**src/rtl/pulse_meter.sv**
```systemverilog
// Pulse-line meter: synchronizes an async pulse input and measures high width,
// period and completed-period count in clock cycles, strobing valid per period.
module pulse_meter #(
  parameter int WIDTH = 8
) (
  input  logic             clock,
  input  logic             reset,
  input  logic             signal,
  input  logic             start,
  input  logic             stop,
  output logic [WIDTH-1:0] width,
  output logic [WIDTH-1:0] period,
  output logic [WIDTH-1:0] count,
  output logic             valid,
  output logic             overflow,
  output logic             busy
);

  typedef enum logic [1:0] {IDLE, ARMED, HIGH, LOW} state_t;

  localparam logic [WIDTH-1:0] MAX = '1;
  localparam logic [WIDTH-1:0] ONE = WIDTH'(1);

  state_t           state_q;
  logic             s1_q, s2_q, s3_q;
  logic [WIDTH-1:0] wcnt_q, pcnt_q, shadow_q;
  logic [WIDTH-1:0] width_q, period_q, count_q;
  logic             valid_q, overflow_q, busy_q;
  logic             rise, fall;

  assign rise = s2_q & ~s3_q;
  assign fall = ~s2_q & s3_q;

  function automatic logic [WIDTH-1:0] sat_inc(input logic [WIDTH-1:0] x);
    return (x == MAX) ? x : x + ONE;
  endfunction

  // Overflow flags any increment attempted while a counter already sits at MAX.
  always_ff @(posedge clock or posedge reset) begin
    if (reset) begin
      state_q    <= IDLE;
      s1_q       <= 1'b0;
      s2_q       <= 1'b0;
      s3_q       <= 1'b0;
      wcnt_q     <= '0;
      pcnt_q     <= '0;
      shadow_q   <= '0;
      width_q    <= '0;
      period_q   <= '0;
      count_q    <= '0;
      valid_q    <= 1'b0;
      overflow_q <= 1'b0;
      busy_q     <= 1'b0;
    end else begin
      s1_q    <= signal;
      s2_q    <= s1_q;
      s3_q    <= s2_q;
      valid_q <= 1'b0;
      if (stop) begin
        state_q <= IDLE;
        busy_q  <= 1'b0;
      end else begin
        case (state_q)
          IDLE: begin
            if (start) begin
              state_q    <= ARMED;
              busy_q     <= 1'b1;
              count_q    <= '0;
              overflow_q <= 1'b0;
            end
          end
          ARMED: begin
            if (rise) begin
              state_q <= HIGH;
              wcnt_q  <= ONE;
              pcnt_q  <= ONE;
            end
          end
          HIGH: begin
            pcnt_q <= sat_inc(pcnt_q);
            if (pcnt_q == MAX) overflow_q <= 1'b1;
            if (fall) begin
              shadow_q <= wcnt_q;
              state_q  <= LOW;
            end else begin
              wcnt_q <= sat_inc(wcnt_q);
              if (wcnt_q == MAX) overflow_q <= 1'b1;
            end
          end
          LOW: begin
            if (rise) begin
              period_q <= pcnt_q;
              width_q  <= shadow_q;
              count_q  <= sat_inc(count_q);
              if (count_q == MAX) overflow_q <= 1'b1;
              valid_q  <= 1'b1;
              wcnt_q   <= ONE;
              pcnt_q   <= ONE;
              state_q  <= HIGH;
            end else begin
              pcnt_q <= sat_inc(pcnt_q);
              if (pcnt_q == MAX) overflow_q <= 1'b1;
            end
          end
          default: state_q <= IDLE;
        endcase
      end
    end
  end

  assign width    = width_q;
  assign period   = period_q;
  assign count    = count_q;
  assign valid    = valid_q;
  assign overflow = overflow_q;
  assign busy     = busy_q;

endmodule

```
**config.mk**
```make
export PLATFORM = asap7
export DESIGN_NAME = pulse_meter
export DESIGN_NICKNAME = d
export VERILOG_FILES = /design/src/rtl/pulse_meter.sv
export SDC_FILE = /design/constraint.sdc
export NUM_CORES = 1
export LEC_CHECK = 0
export BUFFER_PORTS_ARGS = -buffer_cell BUFx2_ASAP7_75t_R
export CAP_MARGIN = 20
export CORE_UTILIZATION = 55
export CORNER = WC
export CTS_BUF_LIST = BUFx8_ASAP7_75t_R BUFx16f_ASAP7_75t_R
export CTS_CLUSTER_SIZE = 28
export DETAILED_ROUTE_END_ITERATION = 10
export PLACE_DENSITY = 0.77
export SLEW_MARGIN = 20
export SYNTH_ARGS = -nofsm -noshare
export SYNTH_HDL_FRONTEND = slang
export SYNTH_SLANG_ARGS = --single-unit
```
**constraint.sdc**
```tcl
# times in ps, capacitances in fF
create_clock -name clock -period 875 [get_ports clock]
set_input_delay 175 -clock clock [delete_from_list [all_inputs] [get_ports clock]]
set_output_delay 175 -clock clock [all_outputs]
set_load 5 [all_outputs]
```
# Word-level counts from Yosys, hierarchy flattened
# Cells that the tools add are included.
# word_totals
regBits	56
input_bits	5
output_inout_bits	27
wordCells	83
# classes
n_addsub	3
eq_ne	17
muxes	29
n_bitwise	5
reduce_logical	16
# ops
operator	n
$mux W8	8
$pmux W8 S2	2
$add A8 B1 Y8 const B	3
$eq A8 B8 Y1 const B	3
$pmux W8 S3	1
$mux W1	12
$ne A2 B2 Y1 const B	6
$reduce_and A3 Y1	4
$reduce_and A5 Y1	2
$ne A3 B3 Y1 const B	3
$mux W2	4
$reduce_bool A2 Y1	4
$pmux W2 S3	1
$reduce_bool A3 Y1	2
$eq A2 B2 Y1 const B	2
$reduce_and A4 Y1	1
$ne A3 B1 Y1 const B	1
$not A1 Y1	3
$pmux W1 S3	1
$and A1 B1 Y1	2
$eq A2 B1 Y1 const B	1
$logic_not A2 Y1	1
$ne A2 B1 Y1 const B	1
$reduce_and A2 Y1	1
$reduce_or A2 Y1	1

# Logic depth before layout (Yosys ltp)
# Gate-level depths: netlist of run 1.
# logic_depth
ltp_word	5
ltp_mapped	7
depth_no_buf	5

# Worst setup path after synthesis of run 1
# OpenSTA, ideal clock, no wires.
# synth_timing
kind	in2reg
start	input stop
end	register count_q[5], in the netlist count[5]
setup_ps	35.7
t_arrival_ps	451.1
t_required_ps	839.3
path_slack_ps	388.2
path_stages	7
path_buffers	2
cell_sequence	BUFx2 NOR2x1 AND4x1 BUFx3 NAND2x1 OR4x2 NAND2x2
# synth_via
elab_chain_cells	2
# synth_lines
element	line	source
start, declared	10	input logic stop,
$not A1 Y1 (no source line)	n/a	
$reduce_and A5 Y1 (no source line)	n/a	
end signal, assigned	94	count_q <= sat_inc(count_q);
end, declared	27	logic [WIDTH-1:0] width_q, period_q, count_q;
# Every way passes these cells.
# A chain may end at the register's enable or synchronous reset.

# Final worst setup path of run 1
# layout_timing
start	register state_q[0]
end	register wcnt_q[1]
# layout_via
elab_chain_cells	4
elab_cells_between_ends	10
cone_classes	6 x eq/ne; 1 x mux; 3 x reduce/logical
# layout_lines
element	line	source
start, declared	24	state_t state_q;
start signal, assigned	41	state_q <= IDLE;
start signal, assigned	60	state_q <= IDLE;
start signal, assigned	66	state_q <= ARMED;
$eq A2 B2 Y1 / $eq A2 B1 Y1 (equally long branches)	63	case (state_q)
$reduce_or A2 Y1 (no source line)	n/a	
$ne A2 B1 Y1 (no source line) / $reduce_bool A2 Y1 (equally long branches)	n/a	
$reduce_and A5 Y1 (no source line)	n/a	
end signal, assigned	86	wcnt_q <= sat_inc(wcnt_q);
end, declared	26	logic [WIDTH-1:0] wcnt_q, pcnt_q, shadow_q;
# Parallel ways exist; a longest one is shown, timed or not.

==> run_results.csv, run 1 <==
group,metric,value,unit
sta,fmax,1840,MHz
routing,vias,2873,
place,dp_hpwl,510,um
synth,synth_area,42.7,sq um
power_and_ir_drop,ir_drop,1110,uV
critical_path,cp-endpoint,"wcnt_q[1]",
sta,skew,4.96,ps
clocking,cts_tree,"done",
global_route,grt_pass1_wl,1110,um
synth,synth-seq-cells,56,
critical_path,slowest_stage,"DFFASRHQNx1",
synth,synth_top_area_share,49.7,%
power_and_ir_drop,power_density,2690,nW/um^2
critical_path,rrSetupSlack,330,ps
sta,fin_ws,330,ps
place,post-place-ws,294,ps
sta,fin_hold_ws,67.6,ps
synth,synth-seq-area-share,49.7,%
layout,area_delta_synth_final,16.2,%
layout,fin_util,65.7,%
critical_path,critical_path_class,"reg -> reg",
power_and_ir_drop,p_leak,495,nW
place,gp_congestion,0.543,
sta,rsz0062_at_grt,"no",
critical_path,required,917,ps
critical_path,path_depth,4,
synth,syn_inst,296,
routing,antenna_left,0,
critical_path,crit_buf_inv,0,
critical_path,startpoint_type,"flop",
clocking,cts_setup_buffers,0,
routing,dr.pass1.iters,4,
clocking,clk_latency,71,ps
critical_path,regToRegEndpoint,"wcnt_q[1]",
critical_path,crit_path_end_kind,"flop",
global_route,overflow,0,
sta,setup-tns-final,0,ps
global_route,grt_max_degree,37,
floorplanning,start_util,56.5,%
layout,nNetsFinal,381,
synth,synthArstFlopShare,100,%
clocking,post_cts_resized,0,
floorplanning,core,75.6,sq um
floorplanning,fp.dieW,10.8,um
synth,ys_types,31,
outcome,status,"finished, final reports clean",
clocking,cts_buffer_depth,2,
synth,syn_avg_cell_area,0.144,sq um
routing,first_iter_violations,106,
place,io_buffers,31,
synth,synth_common_cells,"DFFASRHQNx1 (56), INVx1 (47), NAND2x1 (29), OA21x2 (28), OR3x1 (16)",
layout,layout-drive-gt1-share,26.0,%
sta,tightest_slew,216,ps
sta,maxSlewViolCount,0,
critical_path,path_max_fanout,12,
critical_path,critPathLaunch,"state_q[0]",
synth,synth_comb_area_leader,"simple AND/OR/NAND/NOR gates",
sta,setup_viol,0,
synth,ys_warn_count,1,
synth,synth_compound_area_share,20.5,%
sta,hold_viol_final,0,
sta,period_share,62.3,%
synth,synthXorXnorAreaFrac,0.375,%
sta,final.min_clock_period,545,ps
synth,ys_top_cells_by_area,"DFFASRHQNx1 (50%), OA21x2 (6.7%), NAND2x1 (5.9%), INVx1 (4.8%), AOI21x1 (3.5%)",
routing,viasPerCell,6.51,
clocking,clock-sinks,56,
critical_path,worst-r2r-cell-count,4,
clocking,cts-root-buf,"BUFx8",
job,maxCapViolCount,0,
floorplanning,dieHeight,10.8,um
global_route,grt_pass1_vias,2451,
global_route,grtUsageTotal,7.40,%
clocking,numCtsBuffers,5,
critical_path,critical_path.max_stage_delay,148,ps
clocking,ctsHoldBuffers,0,
synth,synth.most_common_cell,"DFFASRHQNx1",
critical_path,worstPathArrival,587,ps
synth,yosys.area_share.simple,21.4,%
hold_path,hold_path.class,"reg -> reg",
routing,postRouteWirelength,671,um
clocking,htree_levels,2,
critical_path,worstPathCellList,"OR3x1 > AOI221x1 > OA211x2 > AOI21x1",
clocking,clkSlewWorstSetupHoldPaths,29,ps
synth,synth_ff_type,"DFFASRHQNx1",
floorplanning,rows,32,
critical_path,r2r-start,"state_q[0]",
synth,yosys.area_share.adder,0,%
floorplanning,fp.dieArea,117,sq um
critical_path,crit_family,"compound AO/OA/AOI/OAI gates",
routing,route.detailed.drc,0,
layout,diodes,0,
floorplanning,pin_count,32,
synth,yosys.area.top_type,"DFFASRHQNx1",
sta,relSlewSlack,32.6,%
routing,wire_per_inst,1.52,um
-- cell families after synthesis --
kind of cell           after synthesis
AND/OR/NAND/NOR                     96
AO/OA/AOI/OAI                       78
buffers and inverters               64
flip-flops                          56
XOR/XNOR                             1
other                                1
-- area by class of cell --
class | instances | area, sq um
Tie cell | 56 | 2.45
Timing Repair Buffer | 35 | 2.81
Tap cell | 64 | 1.87
Sequential cell | 56 | 21.2
Multi-Input combinational cell | 175 | 18.1
Clock buffer | 5 | 0.875
Clock inverter | 3 | 0.277
Inverter | 47 | 2.07
Fill cell | 405 | 25.9
-- registers in the layout, indices dropped and copies added (netlist names) --
register	count
period	8
overflow	1
s1_q	1
busy	1
shadow_q	8
wcnt_q	8
count	8
valid	1
pcnt_q	8
s3_q	1
s2_q	1
state_q	2
width	8
-- cell usage in the layout, fill, tap and decap left out, types with 6 or more instances in the layout --
cell         instances
DFFASRHQNx1         56
TIEHIx1             56
INVx1               46
BUFx2               33
NAND2x1             29
OA21x2              28
OR3x1               16
AO21x1              15
NOR2x1              14
AOI21x1             13
AND2x2              11
OR4x1                7
OAI21x1              6
-- report_power, final --
group	internal [W]	switching [W]	total (W)
clock network	0.0000169	0.0000198	0.0000367
logic	0.0000134	0.0000171	0.0000309
registers	0.0000557	0.0000102	0.0000661
-- metal layers --
layer / up-vias / global-route usage [%] / wire length [um]
M7: - / 0 / 0
M6: 0 / 0 / 0
M5: 0 / 2.19 / 19
M4: 23 / 2.17 / 69
M3: 174 / 14.5 / 330
M2: 1600 / 17.4 / 251
M1: 1076 / - / -
-- through the flow --
step                      cell area [sq um]  total power (W)  std cells
final                                  49.6         0.000134        441
after global placement                 48.1        0.0000970        431
after global routing                   49.6         0.000138        441
after floorplan                        45.1        0.0000922        351
after CTS                              49.2         0.000134        439
after detailed placement               48.1        0.0000976        431
-- worst register-to-register path: cells and delay by family, from the launching register on --
kind	cells	stage delay, ps
flops	1	148
compound gates	3	262
simple gates	1	106
-- worst min path at each step --
stage,startpoint,cells after the start,to,slack [ps]
floorplan,s1_q,1,s2_q,67
global placement,s1_q,1,s2_q,68
detailed placement,s1_q,1,s2_q,68
CTS,s1_q,1,s2_q,68
global route,s1_q,1,s2_q,69
finish,s1_q,1,s2_q,68
(Power assumes the default switching activity.)
==> inputs of run 2 (changes only) <==
clock period = 560 ps   (was 875 ps; I/O delays follow)
==> run 2 against run 1 <==
Net effect:
- sequential power grew 56%
- critical path depth rose by 1
- die area unchanged
- core utilization hardly changed
- clock skew is 0.64 ps lower
- worst hold slack lost 29 ps
- fmax rose by 16%
- largest power group unchanged
- highest routed layer unchanged
==> run_results.csv, run 2 (synthesis results as in run 1) <==
group,metric,value,unit
outcome,status,"finished, final reports clean",
floorplanning,pin_count,32,
routing,wire_per_inst,1.54,um
sta,setup_viol,0,
floorplanning,rows,32,
sta,fin_hold_ws,38.7,ps
clocking,post_cts_resized,0,
hold_path,holdPathEnd,"s1_q",
place,dp.cells,436,
routing,dr.pass1.iters,4,
sta,fmax,2130,MHz
clocking,cts-root-buf,"BUFx8",
power_and_ir_drop,seqPwrFrac,49.2,%
layout,stdcell_count,444,
floorplanning,start_util,56.5,%
sta,rsz0062_at_grt,"no",
routing,antenna_left,0,
sta,setup-tns-final,0,ps
job,maxCapViolCount,0,
critical_path,worstPathArrival,513,ps
sta,period_share,84.0,%
routing,route.detailed.drc,0,
clocking,numCtsBuffers,5,
sta,relSlewSlack,51.3,%
power_and_ir_drop,pwr-share-comb,23.1,%
power_and_ir_drop,p_leak,496,nW
power_and_ir_drop,ir_drop,1700,uV
critical_path,required,603,ps
clocking,ctsHoldBuffers,0,
global_route,grt_pass1_wl,1150,um
sta,maxSlewViolCount,0,
place,io_buffers,31,
clocking,cts_buffer_depth,2,
routing,viasPerCell,6.20,
clocking,cts_tree,"done",
critical_path,startpoint_type,"flop",
critical_path,critical_path_class,"reg -> reg",
global_route,grtUsageTotal,7.67,%
routing,vias,2755,
floorplanning,dieHeight,10.8,um
critical_path,rrSetupSlack,90,ps
layout,layout_common_cells,"DFFASRHQNx1 (56), TIEHIx1 (56), INVx1 (46), BUFx2 (36), NAND2x1 (29)",
critical_path,worst-r2r-cell-count,5,
critical_path,regToRegEndpoint,"count[3]",
clocking,clk_latency,71,ps
global_route,overflow,0,
layout,layout-drive-gt1-share,26.6,%
routing,first_iter_violations,68,
layout,area_delta_synth_final,16.2,%
critical_path,path_max_fanout,6,
hold_path,hold_path.class,"in -> reg",
clocking,clkSlewWorstSetupHoldPaths,29,ps
place,gp_congestion,0.547,
layout,nNetsFinal,384,
clocking,cts_setup_buffers,0,
clocking,htree_levels,2,
layout,diodes,0,
sta,fin_ws,89.7,ps
floorplanning,fp.dieW,10.8,um
power_and_ir_drop,power.share.clock,27.6,%
floorplanning,fp.dieArea,117,sq um
global_route,grt_pass1_vias,2544,
floorplanning,core,75.6,sq um
routing,postRouteWirelength,683,um
power_and_ir_drop,p_int,0.000134,W
place,dp_hpwl,514,um
sta,final.min_clock_period,470,ps
sta,skew,4.33,ps
power_and_ir_drop,netSwitchingPower,0.0000738,W
sta,tightest_slew,156,ps
global_route,grt_max_degree,34,
power_and_ir_drop,p_sw_share,35.4,%
place,post-place-ws,94.7,ps
clocking,clock-sinks,56,
critical_path,crit_path_end_kind,"flop",
hold_path,hp-start,"signal",
sta,hold_viol_final,0,
hold_path,hold_depth,1,
power_and_ir_drop,power_density,4200,nW/um^2
critical_path,r2r-start,"count[1]",
==> run 2: cell types whose count changed in the layout (fill, tap and decap cells not counted), sizes merged <==
cell  before  now
BUF       40   43
==> run 2: stage by stage <==
stage | power (W) | util [%] | cell area (sq um)
floorplan | 0.000144 | - | 45.1
global placement | 0.000152 | 64.2 | 48.5
detailed placement | 0.000152 | 64.2 | 48.5
CTS | 0.000209 | 65.7 | 49.7
global route | 0.000215 | 65.7 | 49.7
finish | 0.000208 | 65.7 | 49.7
==> run 2: worst max path at each step <==
stage	start	to	slack, ps	depth (start not counted)
2_1_floorplan	wcnt_q[1]	wcnt_q[1]	107	5
3_3_place_gp	count[1]	count[3]	101	5
3_5_place_dp	count[1]	count[3]	95	5
4_1_cts	count[1]	count[3]	93	5
5_1_grt	count[1]	count[3]	78	5
6_report	count[1]	count[3]	90	5
==> run 2: power groups by stage <==
stage | combinational [W] | clock (W) | sequential [W]
2_1_floorplan | 0.0000427 | 0 | 0.000101
3_3_place_gp | 0.0000475 | 0 | 0.000104
3_5_place_dp | 0.0000480 | 0 | 0.000104
4_1_cts | 0.0000483 | 0.0000583 | 0.000103
5_1_grt | 0.0000507 | 0.0000611 | 0.000104
6_report | 0.0000482 | 0.0000576 | 0.000103
==> run 2: critical path, stage by stage, from the launching register on <==
cell,delay (ps)
DFFASRHQNx1,122
OR4x1,93
OR5x1,100
AO21x2,61
AO21x1,45
NAND2x2,19
==> run 2: final cells by class <==
cell class | instances | area, sq um
fill | 408 | 25.9
sequential | 56 | 21.2
multi-input combinational | 175 | 18.1
timing repair buffer | 38 | 2.83
tie | 56 | 2.45
inverter | 47 | 2.07
tap | 64 | 1.87
clock buffer | 5 | 0.875
clock inverter | 3 | 0.277
==> run 2: per-layer routing <==
layer	global-route usage, %	routed length, um	vias to the layer above
M1	-	-	1082
M2	18.3	265	1517
M3	15.0	333	131
M4	2.14	65	25
M5	2.30	20	0
M6	0	0	0
M7	0	0	-
==> inputs of run 3 (changes only) <==
ABC_AREA = 1   (was unset)
CORE_UTILIZATION = 54   (was 55)
PLACE_DENSITY = 0.78   (was 0.77)
clock period = 390 ps   (was 560 ps; I/O delays follow)
==> run 3 against run 2 <==
Net effect:
- total power is 35% higher
- combinational power is 68% higher
- global-route usage is 0.18 points lower
==> run_results.csv, run 3 <==
group,metric,value,unit
synth,syn_inst,337,
layout,num-fill-cells,459,
job,maxCapViolCount,0,
floorplanning,dieHeight,11.3,um
synth,yosys.area.top_type,"DFFASRHQNx1",
critical_path,worstPathArrival,422,ps
critical_path,critical_path_class,"reg -> reg",
clocking,numCtsBuffers,5,
place,post-place-ws,-13.0,ps
power_and_ir_drop,p_int,0.000178,W
hold_path,hold_path.class,"in -> reg",
floorplanning,start_util,54.8,%
routing,vias,3051,
critical_path,path_max_fanout,9,
routing,route.detailed.drc,0,
power_and_ir_drop,ir_drop,1810,uV
power_and_ir_drop,p_leak,572,nW
routing,viasPerCell,5.90,
sta,fin_ws,8.94,ps
place,dp_hpwl,577,um
sta,maxSlewViolCount,0,
clocking,ctsHoldBuffers,0,
layout,fin_util,65.4,%
synth,synth_ff_type,"DFFASRHQNx1",
clocking,cts_tree,"done",
sta,final.min_clock_period,381,ps
sta,relSlewSlack,61.6,%
clocking,cts_buffer_depth,2,
synth,synth-seq-area-share,45.7,%
sta,fmax,2620,MHz
synth,ys_warn_count,1,
synth,synth.most_common_cell,"INVx1",
layout,diodes,0,
routing,dr.pass1.iters,2,
routing,wl_m3,360,um
clocking,htree_levels,2,
power_and_ir_drop,seqPwrFrac,42.1,%
routing,postRouteWirelength,723,um
clocking,clk_latency,72,ps
place,dp.cells,505,
routing,wl_m2,282,um
critical_path,startpoint_type,"flop",
critical_path,required,431,ps
global_route,overflow,0,
place,gp_congestion,0.535,
synth,synth_top_area_share,45.7,%
synth,synthArstFlopShare,100,%
sta,setup_viol,0,
sta,tightest_slew,123,ps
power_and_ir_drop,power_density,5070,nW/um^2
floorplanning,fp.dieW,11.3,um
global_route,grt_max_degree,25,
floorplanning,pin_count,32,
power_and_ir_drop,pwr-share-comb,28.8,%
place,io_buffers,31,
synth,synth_area,46.4,sq um
floorplanning,fp.dieArea,127,sq um
synth,ys_types,31,
sta,hold_viol_final,0,
sta,period_share,97.7,%
sta,skew,5.51,ps
outcome,status,"finished, final reports clean",
global_route,grtUsageTotal,7.50,%
synth,syn_avg_cell_area,0.138,sq um
layout,nNetsFinal,453,
routing,antenna_left,0,
critical_path,crit_path_end_kind,"flop",
routing,wire_per_inst,1.40,um
sta,setup-tns-final,0,ps
routing,first_iter_violations,120,
layout,layout-drive-gt1-share,26.7,%
layout,area_delta_synth_final,19.4,%
floorplanning,rows,34,
layout,layout_common_cells,"DFFASRHQNx1 (56), TIEHIx1 (56), INVx1 (55), BUFx2 (50), NOR2x1 (36)",
layout,stdcell_count,517,
clocking,cts-root-buf,"BUFx8",
floorplanning,core,84.8,sq um
global_route,grt_pass1_wl,1230,um
synth,synth-seq-cells,56,
synth,ys_top_cells_by_area,"DFFASRHQNx1 (46%), NOR2x1 (6.8%), NAND2x1 (6.6%), OAI21x1 (6.5%), INVx1 (5.4%)",
routing,m4WireLength,64,um
power_and_ir_drop,netSwitchingPower,0.000102,W
clocking,clock-sinks,56,
clocking,clkSlewWorstSetupHoldPaths,31,ps
global_route,grt_pass1_vias,2821,
power_and_ir_drop,p_sw_share,36.4,%
synth,synth_common_cells,"INVx1 (57), DFFASRHQNx1 (56), NOR2x1 (36), NAND2x1 (35), OAI21x1 (26)",
power_and_ir_drop,totalPowerFinal,0.000281,W
power_and_ir_drop,power.share.clock,29.2,%
## run 3: power groups by stage
stage	clock network, W	logic [W]	registers, W
floorplan	0	0.0000603	0.000123
detailed placement	0	0.0000800	0.000121
CTS	0.0000831	0.0000803	0.000118
finish	0.0000819	0.0000809	0.000118
global route	0.0000868	0.0000856	0.000119
global placement	0	0.0000791	0.000120
## run 3: logic make-up after synthesis
family | count (synthesis) | synth area share (%)
xor gates and xnor gates | 2 | 0.691
and+or+nand+nor | 117 | 24.5
AOI/OAI and AO/OA | 84 | 19.5
buffers and inverters | 77 | 9.51
DFF | 56 | 45.7
other | 1 | 0.0942
## run 3: through the flow
stage                     hold WS (ps)  cell area [sq um]
after global routing              2.10               55.5
after detailed placement          72.5               53.7
final                             3.40               55.5
after global placement            68.7               53.7
after CTS                         4.25               55.1
after floorplan                   59.1               48.8
## run 3: final timing paths
kind	slack [ps]	end	start	cells after the start
setup / recovery	9	pcnt_q[4]	s2_q	8
hold / removal	3	s1_q	signal	1
setup reg to reg	9	pcnt_q[4]	s2_q	8
hold reg to reg	72	s2_q	s1_q	1
max in group asynchronous	247	shadow_q[5]	reset	3
min in group asynchronous	26	shadow_q[4]	reset	2
## run 3: critical path, stage by stage, from the launching register on
cell	delay, ps
DFFASRHQNx1	102
INVx3	24
NAND2x2	27
NOR2x2	34
OAI21x1	52
BUFx2	52
OAI21x1	20
NAND2x1	18
AOI21x1	19
## run 3: cell type report
class                           instances  area (sq um)  area share, %
Clock buffer                            5         0.875           1.58
Timing Repair Buffer                   59          4.49           8.10
Tie cell                               56          2.45           4.42
Sequential cell                        56          21.2           38.3
Inverter                               67          3.22           5.81
Clock inverter                          3         0.467          0.841
Multi-Input combinational cell        203          20.7           37.4
Tap cell                               68          1.98           3.58
## run 3: repair_timing
action | CTS | global route
setup buffers | 0 | 4
setup endpoints to repair | 1 | 3
resized for setup | 2 | 3
pin swaps | 0 | 1
cloned | 0 | 0
## run 3: layer usage
metal  up-vias  global-route usage [%]  part of all wire [%]
M1        1213                       -                     -
M2        1697                    17.9                    39
M3         123                    14.8                    50
M4          18                    2.26                   8.9
M5           0                    1.91                   2.2
M6           0                       0                     0
M7           -                       0                     0
